$ cat src/rtl/ps2_kbd_pkg.sv
// rtl/ps2_kbd_pkg.sv - shared constants and types for the PS/2 keyboard controller
//
// Purpose: Set-2 prefix bytes, the list of bytes discarded in IDLE, the
//          sequencer state enum and the 10-bit key event record.
// Ports:   none (package).
package ps2_kbd_pkg;

  localparam logic [7:0] PS2_PFX_EXT = 8'hE0;
  localparam logic [7:0] PS2_PFX_BRK = 8'hF0;

  // Keyboard replies (BAT ok, ACK, resend, echo, errors) that never form a key event
  localparam int PS2_DISCARD_N = 6;
  localparam logic [7:0] PS2_DISCARD [PS2_DISCARD_N] = '{8'hAA, 8'hFA, 8'hFE, 8'hEE, 8'h00, 8'hFF};

  typedef enum logic [1:0] {
    IDLE     = 2'd0,
    GOT_E0   = 2'd1,
    GOT_F0   = 2'd2,
    GOT_E0F0 = 2'd3
  } kbd_state_t;

  typedef struct packed {
    logic       ext;
    logic       brk;
    logic [7:0] code;
  } kbd_evt_t;

  localparam int KBD_EVT_W = $bits(kbd_evt_t);

  function automatic logic ps2_is_discard(input logic [7:0] b);
    logic hit;
    hit = 1'b0;
    for (int i = 0; i < PS2_DISCARD_N; i++) begin
      if (b == PS2_DISCARD[i]) hit = 1'b1;
    end
    return hit;
  endfunction

endpackage

$ cat src/rtl/ps2_evt_fifo.sv
// rtl/ps2_evt_fifo.sv - show-ahead event FIFO with overflow pulse
//
// Purpose: small FIFO whose head is always presented on dout; dout holds its
//          last value once the FIFO drains.
// Ports:   clk, rst       - clock, async active-high reset
//          wr, din        - write strobe and data (dropped when full w/o read)
//          rd             - pop head (ignored when empty)
//          dout           - head entry
//          empty, full    - occupancy flags
//          ovf            - one-cycle pulse, registered, when a write was dropped
module ps2_evt_fifo #(
  parameter int DEPTH = 4,
  parameter int WIDTH = 10
) (
  input  logic             clk,
  input  logic             rst,
  input  logic             wr,
  input  logic [WIDTH-1:0] din,
  input  logic             rd,
  output logic [WIDTH-1:0] dout,
  output logic             empty,
  output logic             full,
  output logic             ovf
);

  localparam int AW = $clog2(DEPTH);

  logic [WIDTH-1:0] mem [DEPTH];
  logic [AW-1:0]    wr_ptr, rd_ptr, rd_ptr_nxt;
  logic [AW:0]      count, count_nxt;
  logic [WIDTH-1:0] head_q, head_nxt;
  logic             do_wr, do_rd, ovf_q;

  assign empty = (count == '0);
  assign full  = (count == (AW+1)'(DEPTH));

  // A full FIFO still accepts a write when a read frees a slot the same cycle
  assign do_rd = rd & ~empty;
  assign do_wr = wr & (~full | do_rd);

  assign rd_ptr_nxt = do_rd ? rd_ptr + 1'b1 : rd_ptr;
  assign count_nxt  = count + (AW+1)'(do_wr) - (AW+1)'(do_rd);

  // The write can only land on the next head slot when that slot is empty,
  // so forward din instead of the stale memory word.
  assign head_nxt = (do_wr && (wr_ptr == rd_ptr_nxt)) ? din : mem[rd_ptr_nxt];

  always_ff @(posedge clk) begin
    if (do_wr) mem[wr_ptr] <= din;
  end

  always_ff @(posedge clk or posedge rst) begin
    if (rst) begin
      wr_ptr <= '0;
      rd_ptr <= '0;
      count  <= '0;
      head_q <= '0;
      ovf_q  <= 1'b0;
    end else begin
      if (do_wr) wr_ptr <= wr_ptr + 1'b1;
      rd_ptr <= rd_ptr_nxt;
      count  <= count_nxt;
      if (count_nxt != '0) head_q <= head_nxt;
      ovf_q  <= wr & full & ~do_rd;
    end
  end

  assign dout = head_q;
  assign ovf  = ovf_q;

endmodule

$ cat src/rtl/ps2_kbd_ctrl.sv
// rtl/ps2_kbd_ctrl.sv - PS/2 Set-2 scan-code assembler and event queue
//
// Purpose: folds E0/F0 prefixes into one key event per keystroke, queues
//          events for the host and throttles ps2_rx when the queue is full.
//          Optional macro PS2_KBD_TYPEMATIC_FILTER_EN suppresses auto-repeat
//          make events.
// Ports:   clk, reset              - clock, async active-high reset
//          rx_done_tick, rx_dout   - byte stream from ps2_rx
//          rx_en                   - receiver enable (registered ~fifo_full)
//          rd_en                   - host pops head event
//          key_valid, key_code,
//          key_break, key_ext      - head event (show-ahead)
//          fifo_full, ovf_tick     - queue full / event dropped pulse
module ps2_kbd_ctrl
  import ps2_kbd_pkg::*;
#(
  parameter int FIFO_DEPTH  = 4,
  parameter int TIMEOUT_CYC = 50000
) (
  input  logic       clk,
  input  logic       reset,
  input  logic       rx_done_tick,
  input  logic [7:0] rx_dout,
  output logic       rx_en,
  input  logic       rd_en,
  output logic       key_valid,
  output logic [7:0] key_code,
  output logic       key_break,
  output logic       key_ext,
  output logic       fifo_full,
  output logic       ovf_tick
);

  localparam int TW = $clog2(TIMEOUT_CYC + 1);
  localparam logic [TW-1:0] TMO_LAST = TW'(TIMEOUT_CYC - 1);

  kbd_state_t      state, state_nxt;
  logic [TW-1:0]   tmo_cnt;
  logic            tmo_hit;
  logic            emit, fifo_wr, fifo_empty, fifo_full_w, rx_en_q;
  kbd_evt_t        evt, head;
  logic            is_pfx;

  assign is_pfx  = (rx_dout == PS2_PFX_EXT) || (rx_dout == PS2_PFX_BRK);
  assign tmo_hit = (state != IDLE) && (tmo_cnt == TMO_LAST);

  always_comb begin
    state_nxt = state;
    emit      = 1'b0;
    evt.ext   = 1'b0;
    evt.brk   = 1'b0;
    evt.code  = rx_dout;
    if (rx_done_tick) begin
      // A byte arriving on the timeout cycle is decoded with the current state
      case (state)
        IDLE: begin
          if (rx_dout == PS2_PFX_EXT)      state_nxt = GOT_E0;
          else if (rx_dout == PS2_PFX_BRK) state_nxt = GOT_F0;
          else if (!ps2_is_discard(rx_dout)) emit = 1'b1;
        end
        GOT_E0: begin
          if (rx_dout == PS2_PFX_BRK)      state_nxt = GOT_E0F0;
          else if (rx_dout == PS2_PFX_EXT) state_nxt = GOT_E0;
          else begin
            emit      = 1'b1;
            evt.ext   = 1'b1;
            state_nxt = IDLE;
          end
        end
        GOT_F0: begin
          state_nxt = IDLE;
          emit      = ~is_pfx;
          evt.brk   = 1'b1;
        end
        GOT_E0F0: begin
          state_nxt = IDLE;
          emit      = ~is_pfx;
          evt.ext   = 1'b1;
          evt.brk   = 1'b1;
        end
        default: state_nxt = IDLE;
      endcase
    end else if (tmo_hit) begin
      state_nxt = IDLE;
    end
  end

  always_ff @(posedge clk or posedge reset) begin
    if (reset) begin
      state   <= IDLE;
      tmo_cnt <= '0;
      rx_en_q <= 1'b0;
    end else begin
      state   <= state_nxt;
      rx_en_q <= ~fifo_full_w;
      if (rx_done_tick || (state == IDLE) || tmo_hit) tmo_cnt <= '0;
      else                                            tmo_cnt <= tmo_cnt + 1'b1;
    end
  end

`ifdef PS2_KBD_TYPEMATIC_FILTER_EN
  logic [8:0] last_make;
  logic       last_make_vld;
  logic       evt_match, suppress;

  assign evt_match = last_make_vld && (last_make == {evt.ext, evt.code});
  assign suppress  = ~evt.brk & evt_match;
  assign fifo_wr   = emit & ~suppress;

  always_ff @(posedge clk or posedge reset) begin
    if (reset) begin
      last_make     <= '0;
      last_make_vld <= 1'b0;
    end else if (emit) begin
      if (evt.brk) begin
        if (evt_match) last_make_vld <= 1'b0;
      end else if (!evt_match) begin
        last_make     <= {evt.ext, evt.code};
        last_make_vld <= 1'b1;
      end
    end
  end
`else
  assign fifo_wr = emit;
`endif

  ps2_evt_fifo #(
    .DEPTH (FIFO_DEPTH),
    .WIDTH (KBD_EVT_W)
  ) u_fifo (
    .clk   (clk),
    .rst   (reset),
    .wr    (fifo_wr),
    .din   (evt),
    .rd    (rd_en),
    .dout  (head),
    .empty (fifo_empty),
    .full  (fifo_full_w),
    .ovf   (ovf_tick)
  );

  assign rx_en     = rx_en_q;
  assign fifo_full = fifo_full_w;
  assign key_valid = ~fifo_empty;
  assign key_code  = head.code;
  assign key_break = head.brk;
  assign key_ext   = head.ext;

endmodule

$ cat config.mk
export PLATFORM = ihp-sg13g2
export DESIGN_NAME = ps2_kbd_ctrl
export DESIGN_NICKNAME = d
export VERILOG_FILES = /design/src/rtl/ps2_kbd_pkg.sv /design/src/rtl/ps2_evt_fifo.sv /design/src/rtl/ps2_kbd_ctrl.sv
export SDC_FILE = /design/constraint.sdc
export NUM_CORES = 1
export LEC_CHECK = 0
export BUFFER_PORTS_ARGS = -buffer_cell sg13g2_buf_2
export CELL_PAD_IN_SITES_DETAIL_PLACEMENT = 0
export CELL_PAD_IN_SITES_GLOBAL_PLACEMENT = 1
export CORE_MARGIN = 20
export CORE_UTILIZATION = 41
export CTS_CLUSTER_DIAMETER = 120
export CTS_CLUSTER_SIZE = 4
export DETAILED_ROUTE_END_ITERATION = 10
export PLACE_DENSITY_LB_ADDON = 0.08
export SKIP_CTS_REPAIR_TIMING = 1
export SKIP_LAST_GASP = 1
export SLEW_MARGIN = 20
export SYNTH_ARGS = -nofsm -noshare
export SYNTH_HDL_FRONTEND = slang
export SYNTH_HIERARCHICAL = 1
export SYNTH_SLANG_ARGS = --single-unit
$ cat constraint.sdc
create_clock -name clk -period 2.34 [get_ports clk]
set_input_delay 0.468 -clock clk [delete_from_list [all_inputs] [get_ports clk]]
set_output_delay 0.468 -clock clk [all_outputs]
set_load 0.02 [all_outputs]
==> metrics.txt, run 1 <==
# TYPE chip_impl_metric gauge
chip_impl_metric{name="post-route-period-util",unit=""} 0.752
chip_impl_metric{name="synth.avg_cell_area",unit="µm²"} 19.2
chip_impl_metric{name="hpwlAfterDp",unit="mm"} 10.7
chip_impl_metric{name="ys_ff_latch",unit=""} 77
chip_impl_metric{name="drv_fanout",unit=""} 1
chip_impl_info{name="element_type_at_the_critical_path_end",value="register"} 1
chip_impl_metric{name="avgViaCountPerCell",unit=""} 6.08
chip_impl_metric{name="clock-sinks",unit=""} 77
chip_impl_info{name="synth.cells.most_frequent",value="78 x sg13g2_mux2_1, 77 x sg13g2_dfrbpq_1, 35 x sg13g2_nor2_1"} 1
chip_impl_metric{name="syn_to_final_growth",unit="%"} 12.3
chip_impl_metric{name="yosys_warnings",unit=""} 4
chip_impl_info{name="synth_area_leader_cell",value="sg13g2_dfrbpq_1"} 1
chip_impl_info{name="cp_dominant_cell_by_count",value="sg13g2_a21o_1"} 1
chip_impl_metric{name="metal4WireLength",unit="µm"} 157
chip_impl_metric{name="min_period",unit="ns"} 1.76
chip_impl_metric{name="groute.usage.overall",unit=""} 0.0652
chip_impl_info{name="worst_setup_path_startpoint",value="rx_dout[0]"} 1
chip_impl_metric{name="fin_skew",unit="ns"} 0.0147
chip_impl_info{name="clk_root_buffer_cell",value="sg13g2_buf_4"} 1
chip_impl_metric{name="post-synth-top-area-fraction",unit=""} 0.485
chip_impl_metric{name="area.sequential",unit="µm²"} 3770
chip_impl_info{name="rsz_0062_raised_after_global_routing",value="no"} 1
chip_impl_info{name="cts_tree",value="done"} 1
chip_impl_metric{name="n_tap_cell",unit=""} 0
chip_impl_metric{name="clockBufferDepth",unit=""} 2
chip_impl_metric{name="first_global_vias",unit=""} 3346
chip_impl_metric{name="initial_utilization",unit=""} 0.428
chip_impl_metric{name="required",unit="ns"} 2.55
chip_impl_metric{name="ios",unit=""} 26
chip_impl_metric{name="detailroute.wirelength.metal3",unit="mm"} 6.84
chip_impl_metric{name="tightestPinTransition",unit="ns"} 0.426
chip_impl_info{name="hold_path.class",value="reg2reg"} 1
chip_impl_info{name="worst_hold_startpoint",value="u_fifo/dout[1]$_DFFE_PP0P_"} 1
chip_impl_metric{name="wl_per_cell",unit="µm"} 28.7
chip_impl_metric{name="setup_total_negative_slack",unit="ns"} 0
chip_impl_info{name="leading_cell_type_by_number_of_instances_after_synthesis",value="sg13g2_mux2_1"} 1
chip_impl_metric{name="leakagePower",unit="nW"} 630
chip_impl_metric{name="cts_made_buffers",unit=""} 17
chip_impl_metric{name="drt_pass1_iterations",unit=""} 4
chip_impl_info{name="worstReg2RegStart",value="u_fifo/count[2]$_DFF_PP0_"} 1
chip_impl_metric{name="vdd_drop_max",unit="V"} 0.00395
chip_impl_metric{name="clk-insertion-delay-late",unit="ns"} 0.34
chip_impl_metric{name="cts_h_tree_lvls",unit=""} 4
chip_impl_metric{name="post_synth_num_cell_types",unit=""} 30
chip_impl_metric{name="rr_worst_depth",unit=""} 7
chip_impl_metric{name="routed_wl",unit="mm"} 14.4
chip_impl_metric{name="fillerInstances",unit=""} 1050
chip_impl_metric{name="synth_area",unit="µm²"} 7780
chip_impl_info{name="type_of_element_launching_the_critical_path",value="input port"} 1
chip_impl_metric{name="cts.reportedPaths.clkPinSlew",unit="ns"} 0.03
chip_impl_metric{name="port_buffers",unit=""} 25
chip_impl_metric{name="post_synth_inst_count",unit=""} 406
chip_impl_metric{name="antennaDiodeCount",unit=""} 0
chip_impl_metric{name="power_per_cell_area",unit="nW/µm²"} 580
chip_impl_metric{name="combined_area_of_the_multi_input_logic_cells",unit="µm²"} 3660
chip_impl_metric{name="grt_antenna_before_repair",unit=""} 0
chip_impl_info{name="timing.critical_path.slowest_stage_cell",value="sg13g2_nor4_1"} 1
chip_impl_metric{name="nets",unit=""} 513
chip_impl_info{name="netlist_top_cells_area",value="sg13g2_dfrbpq_1 48%, sg13g2_mux2_1 18%, sg13g2_mux4_1 4.4%"} 1
chip_impl_metric{name="globalRoute.totalOverflow",unit=""} 0
chip_impl_metric{name="maxClockFrequency",unit="MHz"} 568
chip_impl_info{name="failing_checks",value="fanout limit"} 1
chip_impl_metric{name="floorplan.die_area",unit="µm²"} 31600
chip_impl_metric{name="detail_route.iter0.violations",unit=""} 125
chip_impl_metric{name="final-setup-viol-count",unit=""} 0
chip_impl_info{name="outcome",value="complete, but fails checks"} 1
chip_impl_metric{name="layout-drive-gt1-share",unit=""} 0.0857
chip_impl_metric{name="post_detailed_route_drc_marker_count",unit=""} 0
chip_impl_metric{name="number_of_vias_in_the_routed_layout",unit=""} 3054
chip_impl_metric{name="maxSlewHeadroom",unit=""} 0.830
chip_impl_metric{name="min_path_cells",unit=""} 2
chip_impl_metric{name="sum_of_internal_switching_and_leakage_power",unit="mW"} 5.07
chip_impl_metric{name="worst_path_largest_cell_delay",unit="ns"} 0.21
chip_impl_metric{name="crit_arrival",unit="ns"} 1.97
chip_impl_metric{name="die_y",unit="µm"} 178
chip_impl_metric{name="crit_path_max_fanout",unit=""} 8
chip_impl_metric{name="cap_viol_max_count",unit=""} 0
chip_impl_info{name="timing.setup.critical_path_class",value="in2reg"} 1
chip_impl_metric{name="ant_nets",unit=""} 0
chip_impl_metric{name="post_synthesis_sequential_area_ratio",unit=""} 0.485
chip_impl_info{name="synth-main-ff-cell",value="sg13g2_dfrbpq_1"} 1
chip_impl_metric{name="gp_congestion",unit=""} 0.479
chip_impl_metric{name="grt_max_degree",unit=""} 17
chip_impl_metric{name="routedLengthmetal2",unit="mm"} 7.41
chip_impl_metric{name="drv_slew",unit=""} 0
chip_impl_metric{name="placementRows",unit=""} 35
chip_impl_metric{name="fp.coreArea",unit="µm²"} 18200
chip_impl_metric{name="grt_first_pass_wirelength",unit="mm"} 22.7
chip_impl_metric{name="hold_violations",unit=""} 0
chip_impl_metric{name="die_w",unit="µm"} 178
chip_impl_info{name="crit_path_cell_trace",value="buf_2 > nor4_1 > a21o_1 > a21oi_1 > nor3_1 > a21o_1 > a221oi_1 > and3_1 > buf_1 > a21o_1 > o21ai_1"} 1
## path summary, 6_finish.rpt
path	end	slack (ns)
max	u_fifo/dout[9]$_DFFE_PP0P_	0.58
min	u_fifo/dout[1]$_DFFE_PP0P_	0.28
max reg2reg	u_fifo/dout[5]$_DFFE_PP0P_	0.68
min reg2reg	u_fifo/dout[1]$_DFFE_PP0P_	0.28
max in group asynchronous	u_fifo/rd_ptr[1]$_DFF_PP0_	1.31
min in group asynchronous	rx_en$_DFF_PP0_	0.45
## cell families (layout without fill, tap and decap cells)
family,Yosys count,count (layout),synth area share
flip-flops,77,77,0.485
AO/OA/AOI/OAI,54,54,0.0704
buffers and inverters,45,102,0.0436
AND/OR/NAND/NOR,122,122,0.137
multiplexers,87,87,0.226
XOR/XNOR,20,20,0.0373
other,1,40,0.000933
## placed cells by master, fill, tap and decap left out, types with 16 or more instances in the layout
| cell | synthesis | layout |
|---|---|---|
| sg13g2_mux2_1 | 78 | 78 |
| sg13g2_dfrbpq_1 | 77 | 77 |
| sg13g2_inv_1 | 21 | 24 |
| sg13g2_buf_2 | 7 | 26 |
| sg13g2_buf_8 | 1 | 16 |
| sg13g2_buf_1 | 13 | 35 |
| sg13g2_tiehi | 1 | 40 |
| sg13g2_nand2_1 | 26 | 26 |
| sg13g2_o21ai_1 | 23 | 23 |
| sg13g2_nor2_1 | 35 | 35 |
## area by class of cell
type | count | share of cell area
tie | 40 | 0.0332
timing repair buffer | 61 | 0.0561
clock buffer | 17 | 0.0449
sequential | 77 | 0.432
multi-input combinational | 283 | 0.419
clock inverter | 3 | 0.00187
inverter | 21 | 0.0131
## registers in the layout, summed over array words and instances (netlist names)
| name | flops |
|---|---|
| u_fifo/mem | 40 |
| u_fifo/count | 3 |
| u_fifo/wr_ptr | 2 |
| tmo_cnt | 16 |
| u_fifo/ovf | 1 |
| rx_en | 1 |
| u_fifo/rd_ptr | 2 |
| state | 2 |
| u_fifo/dout | 10 |
## critical path: cells and delay by family
kind	cells	cell delay, ns
buffers and inverters	2	0.26
AO/OA/AOI/OAI	6	0.68
AND/OR/NAND/NOR	3	0.56
## metrics by stage
step / util / worst slack (ns) / hold slack [ns] / std cells / cell area (µm²)
global route: 0.481 / 0.462 / 0.293 / 502 / 8740
global placement: 0.459 / 0.217 / 0.271 / 482 / 8330
finish: 0.481 / 0.581 / 0.280 / 502 / 8740
detailed placement: 0.459 / 0.222 / 0.275 / 482 / 8330
floorplan: - / 0.531 / 0.282 / 445 / 8070
CTS: 0.481 / 0.583 / 0.284 / 502 / 8740
## report_power, final
group          total [mW]  switching, mW  internal, mW
Combinational        1.61          0.726         0.888
Sequential           2.58          0.218          2.36
Clock               0.878          0.358         0.519
## per-layer routing
layer / share of wire / GRT usage / vias up
Metal1: - / - / 1650
Metal2: 0.51 / 0.153 / 1375
Metal3: 0.47 / 0.113 / 29
Metal4: 0.011 / 0 / 0
Metal5: 0 / 0 / -
Note: power is estimated with default switching activity, not from simulation.
==> run 2, diff against run 1 <==
==> constraint.sdc (replaced) <==
create_clock -name clk -period 1.5 [get_ports clk]
set_input_delay 0.3 -clock clk [delete_from_list [all_inputs] [get_ports clk]]
set_output_delay 0.3 -clock clk [all_outputs]
set_load 0.02 [all_outputs]
==> metrics.txt, run 2 (synthesis results as in run 1) <==
# TYPE chip_impl_metric gauge
chip_impl_metric{name="avgViaCountPerCell",unit=""} 5.98
chip_impl_metric{name="post-route-period-util",unit=""} 0.979
chip_impl_metric{name="worst_path_largest_cell_delay",unit="ns"} 0.14
chip_impl_metric{name="layout-drive-gt1-share",unit=""} 0.148
chip_impl_info{name="largest-register",value="u_fifo/mem"} 1
chip_impl_metric{name="clk-insertion-delay-late",unit="ns"} 0.34
chip_impl_info{name="type_of_element_launching_the_critical_path",value="input port"} 1
chip_impl_metric{name="required",unit="ns"} 1.71
chip_impl_metric{name="detail_route.iter0.violations",unit=""} 101
chip_impl_metric{name="grt_first_pass_wirelength",unit="mm"} 22.9
chip_impl_metric{name="nets",unit=""} 578
chip_impl_metric{name="clockBufferDepth",unit=""} 2
chip_impl_metric{name="routed_wl",unit="mm"} 14.9
chip_impl_info{name="crit_path_cell_trace",value="buf_8 > buf_8 > buf_1 > buf_1 > buf_1 > buf_1 > buf_1 > buf_1 > buf_1 > buf_1 > buf_1 > buf_1 > buf_1 > buf_1 > buf_1 > buf_1 > nor2_1 > a21o_1 > o21ai_1"} 1
chip_impl_metric{name="globalRoute.totalOverflow",unit=""} 0
chip_impl_metric{name="syn_to_final_growth",unit="%"} 23.1
chip_impl_metric{name="n_tap_cell",unit=""} 0
chip_impl_metric{name="drv_fanout",unit=""} 1
chip_impl_metric{name="hold_violations",unit=""} 0
chip_impl_metric{name="drv_slew",unit=""} 0
chip_impl_metric{name="groute.usage.overall",unit=""} 0.0650
chip_impl_metric{name="fp.coreArea",unit="µm²"} 18200
chip_impl_metric{name="tightestPinTransition",unit="ns"} 0.292
chip_impl_metric{name="clock-sinks",unit=""} 77
chip_impl_metric{name="vdd_drop_max",unit="V"} 0.00822
chip_impl_info{name="worstReg2RegStart",value="state[0]$_DFFE_PP0P_"} 1
chip_impl_metric{name="maxClockFrequency",unit="MHz"} 681
chip_impl_info{name="rsz_0062_raised_after_global_routing",value="yes"} 1
chip_impl_metric{name="crit_arrival",unit="ns"} 1.68
chip_impl_metric{name="grt_antenna_before_repair",unit=""} 0
chip_impl_info{name="cp_dominant_cell_by_count",value="sg13g2_buf_1"} 1
chip_impl_metric{name="grt_max_degree",unit=""} 17
chip_impl_metric{name="ant_nets",unit=""} 0
chip_impl_metric{name="gp_congestion",unit=""} 0.468
chip_impl_metric{name="floorplan.die_area",unit="µm²"} 31600
chip_impl_info{name="outcome",value="complete, but fails checks"} 1
chip_impl_metric{name="port_buffers",unit=""} 25
chip_impl_metric{name="antennaDiodeCount",unit=""} 0
chip_impl_metric{name="rr_worst_depth",unit=""} 11
chip_impl_metric{name="first_global_vias",unit=""} 3546
chip_impl_metric{name="postLayoutCoreUtil",unit=""} 0.527
chip_impl_metric{name="initial_utilization",unit=""} 0.428
chip_impl_metric{name="setup_total_negative_slack",unit="ns"} 0
chip_impl_info{name="worst_setup_path_startpoint",value="rx_dout[3]"} 1
chip_impl_metric{name="die_y",unit="µm"} 178
chip_impl_info{name="timing.setup.critical_path_class",value="in2reg"} 1
chip_impl_info{name="hold_path.class",value="in2async"} 1
chip_impl_info{name="layout_commonest_cell",value="sg13g2_mux2_1"} 1
chip_impl_metric{name="largest_reg_flops",unit=""} 40
chip_impl_metric{name="placed_cell_area",unit="µm²"} 8830
chip_impl_metric{name="fillerInstances",unit=""} 1009
chip_impl_metric{name="die_w",unit="µm"} 178
chip_impl_metric{name="number_of_vias_in_the_routed_layout",unit=""} 3388
chip_impl_info{name="timing.critical_path.slowest_stage_cell",value="sg13g2_buf_1"} 1
chip_impl_info{name="cts_tree",value="done"} 1
chip_impl_metric{name="post_detailed_route_drc_marker_count",unit=""} 0
chip_impl_metric{name="power_per_cell_area",unit="nW/µm²"} 867
chip_impl_metric{name="fin_skew",unit="ns"} 0.00869
chip_impl_metric{name="final-setup-viol-count",unit=""} 0
chip_impl_metric{name="maxSlewHeadroom",unit=""} 0.884
chip_impl_metric{name="cts_made_buffers",unit=""} 17
chip_impl_metric{name="leakagePower",unit="nW"} 593
chip_impl_metric{name="ff2ff_setup_slack",unit="ns"} 0.05
chip_impl_metric{name="min_period",unit="ns"} 1.47
chip_impl_info{name="timing.rr.end",value="u_fifo/dout[5]$_DFFE_PP0P_"} 1
chip_impl_metric{name="ios",unit=""} 26
chip_impl_metric{name="hpwlAfterDp",unit="mm"} 11.1
chip_impl_metric{name="cap_viol_max_count",unit=""} 0
chip_impl_metric{name="drt_pass1_iterations",unit=""} 4
chip_impl_metric{name="placementRows",unit=""} 35
chip_impl_info{name="failing_checks",value="fanout limit"} 1
chip_impl_metric{name="crit_path_max_fanout",unit=""} 5
chip_impl_metric{name="cts.reportedPaths.clkPinSlew",unit="ns"} 0.03
chip_impl_info{name="clk_root_buffer_cell",value="sg13g2_buf_4"} 1
chip_impl_info{name="layout.cells.most_common_list",value="78 x sg13g2_mux2_1, 76 x sg13g2_dfrbpq_1, 69 x sg13g2_buf_1, 40 x sg13g2_tiehi, 36 x sg13g2_buf_2"} 1
chip_impl_metric{name="wl_per_cell",unit="µm"} 26.3
chip_impl_info{name="element_type_at_the_critical_path_end",value="register"} 1
chip_impl_metric{name="postLayoutCellArea",unit="µm²"} 9580
chip_impl_metric{name="cts_h_tree_lvls",unit=""} 4
run 2: worst max-delay path by stage:
stage / endpoint / slack (ns) / depth (start not counted)
5_1_grt: u_fifo/dout[1]$_DFFE_PP0P_ / -0.02 / 11
3_5_place_dp: u_fifo/dout[5]$_DFFE_PP0P_ / -0.36 / 12
6_report: u_fifo/dout[3]$_DFFE_PP0P_ / 0.03 / 19
4_1_cts: u_fifo/dout[2]$_DFFE_PP0P_ / -0.02 / 12
2_1_floorplan: u_fifo/dout[2]$_DFFE_PP0P_ / -0.01 / 11
3_3_place_gp: u_fifo/dout[9]$_DFFE_PP0P_ / -0.44 / 12
run 2: final cells by class:
cell class                 count  area (µm²)  area share
inverter                      21         114      0.0119
clock buffer                  17         392      0.0409
multi-input combinational    283        3710       0.387
sequential                    77        3770       0.394
timing repair buffer         126        1280       0.134
clock inverter                 3        16.3     0.00170
tie                           40         290      0.0303
run 2: stage by stage:
step                      std cells  total power, mW  hold slack (ns)  setup slack [ns]
after CTS                       547             8.21            0.256           -0.0213
after floorplan                 445             5.99            0.282           -0.0145
after detailed placement        527             6.81            0.277            -0.364
after global routing            567             8.73            0.269           -0.0225
final                           567             8.30            0.261            0.0317
after global placement          527             6.77            0.275            -0.441
run 2: critical path, delay by kind of cell:
family | cells | cell delay [ns]
buffers and inverters | 16 | 1.11
AO/OA/AOI/OAI | 2 | 0.19
AND/OR/NAND/NOR | 1 | 0.06
run 2: layer usage:
metal,vias to the layer above,wire length (µm),GRT usage
Metal4,2,494,0.000866
Metal1,1779,-,-
Metal5,-,3,0
Metal2,1536,7680,0.154
Metal3,71,6740,0.110
run 2: power by group:
group          switching, mW  internal (mW)  total, mW
Sequential             0.306           3.68       3.99
Combinational           1.24           1.70       2.94
Clock                  0.570          0.810       1.38
Total                   2.11           6.19       8.30
==> run 3, diff against run 2 <==
--- a/config.mk
+++ b/config.mk
@@ -5,16 +5,17 @@
 export SDC_FILE = /design/constraint.sdc
 export NUM_CORES = 1
 export LEC_CHECK = 0
+export ABC_AREA = 1
 export BUFFER_PORTS_ARGS = -buffer_cell sg13g2_buf_2
 export CELL_PAD_IN_SITES_DETAIL_PLACEMENT = 0
 export CELL_PAD_IN_SITES_GLOBAL_PLACEMENT = 1
 export CORE_MARGIN = 20
 export CORE_UTILIZATION = 41
+export CTS_BUF_LIST = sg13g2_buf_8
 export CTS_CLUSTER_DIAMETER = 120
 export CTS_CLUSTER_SIZE = 4
 export DETAILED_ROUTE_END_ITERATION = 10
 export PLACE_DENSITY_LB_ADDON = 0.08
-export SKIP_CTS_REPAIR_TIMING = 1
 export SKIP_LAST_GASP = 1
 export SLEW_MARGIN = 20
 export SYNTH_ARGS = -nofsm -noshare
==> metrics.txt, run 3 <==
# TYPE chip_impl_metric gauge
chip_impl_info{name="outcome",value="complete, but fails checks"} 1
chip_impl_info{name="failing_checks",value="fanout limit, setup timing"} 1
chip_impl_info{name="worstReg2RegStart",value="state[0]$_DFFE_PP0P_"} 1
chip_impl_metric{name="holdWs",unit="ns"} 0.285
chip_impl_metric{name="synth_area",unit="µm²"} 7090
chip_impl_metric{name="grt_first_pass_wirelength",unit="mm"} 21.6
chip_impl_metric{name="worst_path_largest_cell_delay",unit="ns"} 0.16
chip_impl_info{name="worst_hold_startpoint",value="u_fifo/mem[2][9]$_DFFE_PP_"} 1
chip_impl_info{name="layout_commonest_cell",value="sg13g2_nand2_1"} 1
chip_impl_metric{name="leakagePower",unit="nW"} 517
chip_impl_metric{name="routedLengthmetal2",unit="mm"} 7.83
chip_impl_metric{name="nets",unit=""} 675
chip_impl_metric{name="grt_max_degree",unit=""} 17
chip_impl_metric{name="detail_route.iter0.violations",unit=""} 158
chip_impl_info{name="hold_end",value="u_fifo/mem[2][9]$_DFFE_PP_"} 1
chip_impl_metric{name="sum_of_internal_switching_and_leakage_power",unit="mW"} 8.96
chip_impl_metric{name="cts.reportedPaths.clkPinSlew",unit="ns"} 0.03
chip_impl_metric{name="worstPathBufferInverterCount",unit=""} 12
chip_impl_metric{name="power_per_cell_area",unit="nW/µm²"} 963
chip_impl_metric{name="first_global_vias",unit=""} 3538
chip_impl_info{name="hold_path.class",value="reg2reg"} 1
chip_impl_metric{name="metal4WireLength",unit="µm"} 206
chip_impl_metric{name="required",unit="ns"} 1.61
chip_impl_metric{name="number_of_vias_in_the_routed_layout",unit=""} 3434
chip_impl_metric{name="post_detailed_route_drc_marker_count",unit=""} 0
chip_impl_metric{name="crit_arrival",unit="ns"} 1.73
chip_impl_info{name="leading_cell_type_by_number_of_instances_after_synthesis",value="sg13g2_nand2_1"} 1
chip_impl_metric{name="globalRoute.totalOverflow",unit=""} 0
chip_impl_metric{name="initial_utilization",unit=""} 0.421
chip_impl_metric{name="drv_fanout",unit=""} 1
chip_impl_metric{name="grt_antenna_before_repair",unit=""} 0
chip_impl_metric{name="fp.coreArea",unit="µm²"} 16800
chip_impl_info{name="clk_root_buffer_cell",value="sg13g2_buf_8"} 1
chip_impl_metric{name="die_y",unit="µm"} 171
chip_impl_info{name="timing.critical_path.slowest_stage_cell",value="sg13g2_nor4_2"} 1
chip_impl_metric{name="cts_h_tree_lvls",unit=""} 4
chip_impl_info{name="layout.cells.most_common_list",value="95 x sg13g2_nand2_1, 85 x sg13g2_buf_1, 77 x sg13g2_dfrbpq_1, 49 x sg13g2_inv_1, 46 x sg13g2_o21ai_1"} 1
chip_impl_metric{name="clock-sinks",unit=""} 77
chip_impl_metric{name="maxClockFrequency",unit="MHz"} 617
chip_impl_metric{name="finalWorstSetupSlack",unit="ns"} -0.120
chip_impl_info{name="synth.cells.most_frequent",value="108 x sg13g2_nand2_1, 77 x sg13g2_dfrbpq_1, 55 x sg13g2_inv_1"} 1
chip_impl_metric{name="post_synth_num_cell_types",unit=""} 24
chip_impl_metric{name="n_tap_cell",unit=""} 0
chip_impl_metric{name="post-synth-top-area-fraction",unit=""} 0.532
chip_impl_metric{name="clk-insertion-delay-late",unit="ns"} 0.23
chip_impl_metric{name="hold_violations",unit=""} 0
chip_impl_metric{name="detailroute.wirelength.metal3",unit="mm"} 5.35
chip_impl_metric{name="gp_congestion",unit=""} 0.458
chip_impl_metric{name="groute.usage.overall",unit=""} 0.0649
chip_impl_metric{name="post-route-period-util",unit=""} 1.08
chip_impl_metric{name="yosys_warnings",unit=""} 4
chip_impl_metric{name="rr_worst_depth",unit=""} 16
chip_impl_metric{name="clockBufferDepth",unit=""} 2
chip_impl_info{name="synth_area_leader_cell",value="sg13g2_dfrbpq_1"} 1
chip_impl_info{name="timing.setup.critical_path_class",value="in2reg"} 1
chip_impl_metric{name="post_synth_inst_count",unit=""} 477
chip_impl_metric{name="vdd_drop_max",unit="V"} 0.0188
chip_impl_metric{name="fin_skew",unit="ns"} 0.00656
chip_impl_info{name="cp_dominant_cell_by_count",value="sg13g2_buf_1"} 1
chip_impl_metric{name="post_synthesis_sequential_area_ratio",unit=""} 0.532
chip_impl_metric{name="cap_viol_max_count",unit=""} 0
chip_impl_info{name="cpLargestDelayFamily",value="buffers and inverters"} 1
chip_impl_metric{name="avgViaCountPerCell",unit=""} 5.17
chip_impl_metric{name="largest_reg_flops",unit=""} 40
chip_impl_metric{name="min_period",unit="ns"} 1.62
chip_impl_metric{name="syn_to_final_growth",unit="%"} 31.3
chip_impl_info{name="netlist_top_cells_area",value="sg13g2_dfrbpq_1 53%, sg13g2_nand2_1 11%, sg13g2_o21ai_1 5.9%"} 1
chip_impl_metric{name="postLayoutCoreUtil",unit=""} 0.553
chip_impl_metric{name="drt_pass1_iterations",unit=""} 4
chip_impl_metric{name="die_w",unit="µm"} 171
chip_impl_metric{name="port_buffers",unit=""} 25
chip_impl_metric{name="placementRows",unit=""} 34
chip_impl_metric{name="drv_slew",unit=""} 0
chip_impl_metric{name="antennaDiodeCount",unit=""} 0
chip_impl_info{name="type_of_element_launching_the_critical_path",value="input port"} 1
chip_impl_metric{name="cts_made_buffers",unit=""} 17
chip_impl_info{name="rsz_0062_raised_after_global_routing",value="yes"} 1
chip_impl_metric{name="routed_wl",unit="mm"} 13.4
chip_impl_metric{name="ys_ff_latch",unit=""} 77
chip_impl_metric{name="maxSlewHeadroom",unit=""} 0.909
chip_impl_metric{name="synth.avg_cell_area",unit="µm²"} 14.9
chip_impl_metric{name="layout-drive-gt1-share",unit=""} 0.176
chip_impl_metric{name="wl_per_cell",unit="µm"} 20.2
chip_impl_metric{name="floorplan.die_area",unit="µm²"} 29400
chip_impl_info{name="largest-register",value="u_fifo/mem"} 1
chip_impl_metric{name="ios",unit=""} 26
chip_impl_metric{name="crit_path_max_fanout",unit=""} 3
chip_impl_metric{name="ff2ff_setup_slack",unit="ns"} -0.06
chip_impl_metric{name="min_path_cells",unit=""} 2
chip_impl_info{name="timing.rr.end",value="u_fifo/dout[7]$_DFFE_PP0P_"} 1
chip_impl_metric{name="post-place-cells",unit=""} 611
chip_impl_info{name="element_type_at_the_critical_path_end",value="register"} 1
chip_impl_info{name="cts_tree",value="done"} 1
chip_impl_info{name="worst_setup_path_startpoint",value="rx_dout[3]"} 1
chip_impl_info{name="synth-main-ff-cell",value="sg13g2_dfrbpq_1"} 1
chip_impl_metric{name="instances_no_fill",unit=""} 664
chip_impl_metric{name="setup_total_negative_slack",unit="ns"} -1.25
chip_impl_metric{name="ant_nets",unit=""} 0
chip_impl_info{name="crit_path_cell_trace",value="buf_16 > inv_8 > nand4_1 > nor4_2 > inv_1 > nand2_2 > buf_1 > buf_1 > buf_1 > buf_1 > buf_1 > buf_1 > buf_1 > buf_1 > buf_1 > a21oi_2 > nand3_1 > nand2_2 > nand2_2 > nand2_2"} 1
chip_impl_metric{name="hpwlAfterDp",unit="mm"} 9.92
chip_impl_metric{name="final-setup-viol-count",unit=""} 16
chip_impl_metric{name="tightestPinTransition",unit="ns"} 0.228
## run 3: changes by cell type after synthesis, sizes merged, moves of 8 or more
cell,before,now
nor3,7,19
nand2,26,114
xnor2,15,7
nor2,35,45
inv,21,56
a21o,12,0
nand3,11,32
nand2b,6,22
nand3b,1,20
mux2,78,1
a21oi,15,5
mux4,9,0
o21ai,23,46
## run 3: tightest hold or removal path, cell delays in order, from the launching register on
cell,delay (ns)
sg13g2_dfrbpq_1,0.17
sg13g2_nand2_1,0.04
sg13g2_o21ai_1,0.04
## run 3: layout make-up
cell class | instances | area, µm²
Fill cell | 995 | 7540
Inverter | 56 | 348
Sequential cell | 77 | 3770
Clock inverter | 3 | 16.3
Timing Repair Buffer | 146 | 1540
Multi-Input combinational cell | 325 | 2940
Tie cell | 40 | 290
Clock buffer | 17 | 401
## run 3: how the worst max path moves through the flow
stage                                            end  slack (ns)  cells past startpoint
after floorplan           u_fifo/dout[2]$_DFFE_PP0P_       -0.12                     16
after global placement    u_fifo/dout[2]$_DFFE_PP0P_       -0.30                     18
after detailed placement  u_fifo/dout[9]$_DFFE_PP0P_       -0.38                     16
after CTS                 u_fifo/dout[9]$_DFFE_PP0P_       -0.06                     19
after global routing      u_fifo/dout[7]$_DFFE_PP0P_       -0.23                     18
final                     u_fifo/dout[9]$_DFFE_PP0P_       -0.12                     20
## run 3: logic make-up after synthesis
logic type | after synthesis | share of synthesized area
xor+xnor | 8 | 0.0164
mux | 1 | 0.00256
other cells | 1 | 0.00102
simple gates | 263 | 0.316
flops | 77 | 0.532
buf+inv | 74 | 0.0637
compound gates | 53 | 0.0683
## run 3: stage by stage
step / setup slack, ns / area, µm²
5_1_grt: -0.232 / 9310
2_1_floorplan: -0.117 / 7440
4_1_cts: -0.0589 / 9240
6_report: -0.120 / 9310
3_5_place_dp: -0.382 / 8440
3_3_place_gp: -0.301 / 8440
## run 3: power breakdown
| part | switching (mW) | internal [mW] |
|---|---|---|
| Combinational | 1.87 | 1.62 |
| Clock | 0.555 | 0.830 |
| Sequential | 0.229 | 3.86 |
| Total | 2.65 | 6.31 |
## run 3: per-layer routing
| metal | GRT usage | up-vias | part of all wire |
|---|---|---|---|
| Metal2 | 0.170 | 1478 | 0.58 |
| Metal3 | 0.0964 | 30 | 0.40 |
| Metal4 | 0.00204 | 0 | 0.015 |
| Metal5 | 0 | - | 0 |
| Metal1 | - | 1926 | - |
## run 3: what timing repair did
item / in CTS / in global routing
setup buffers: 31 / 9
pin swaps: 4 / 10
hold buffers: 0 / 0
resized for setup: 19 / 12
setup endpoints to repair: 11 / 40
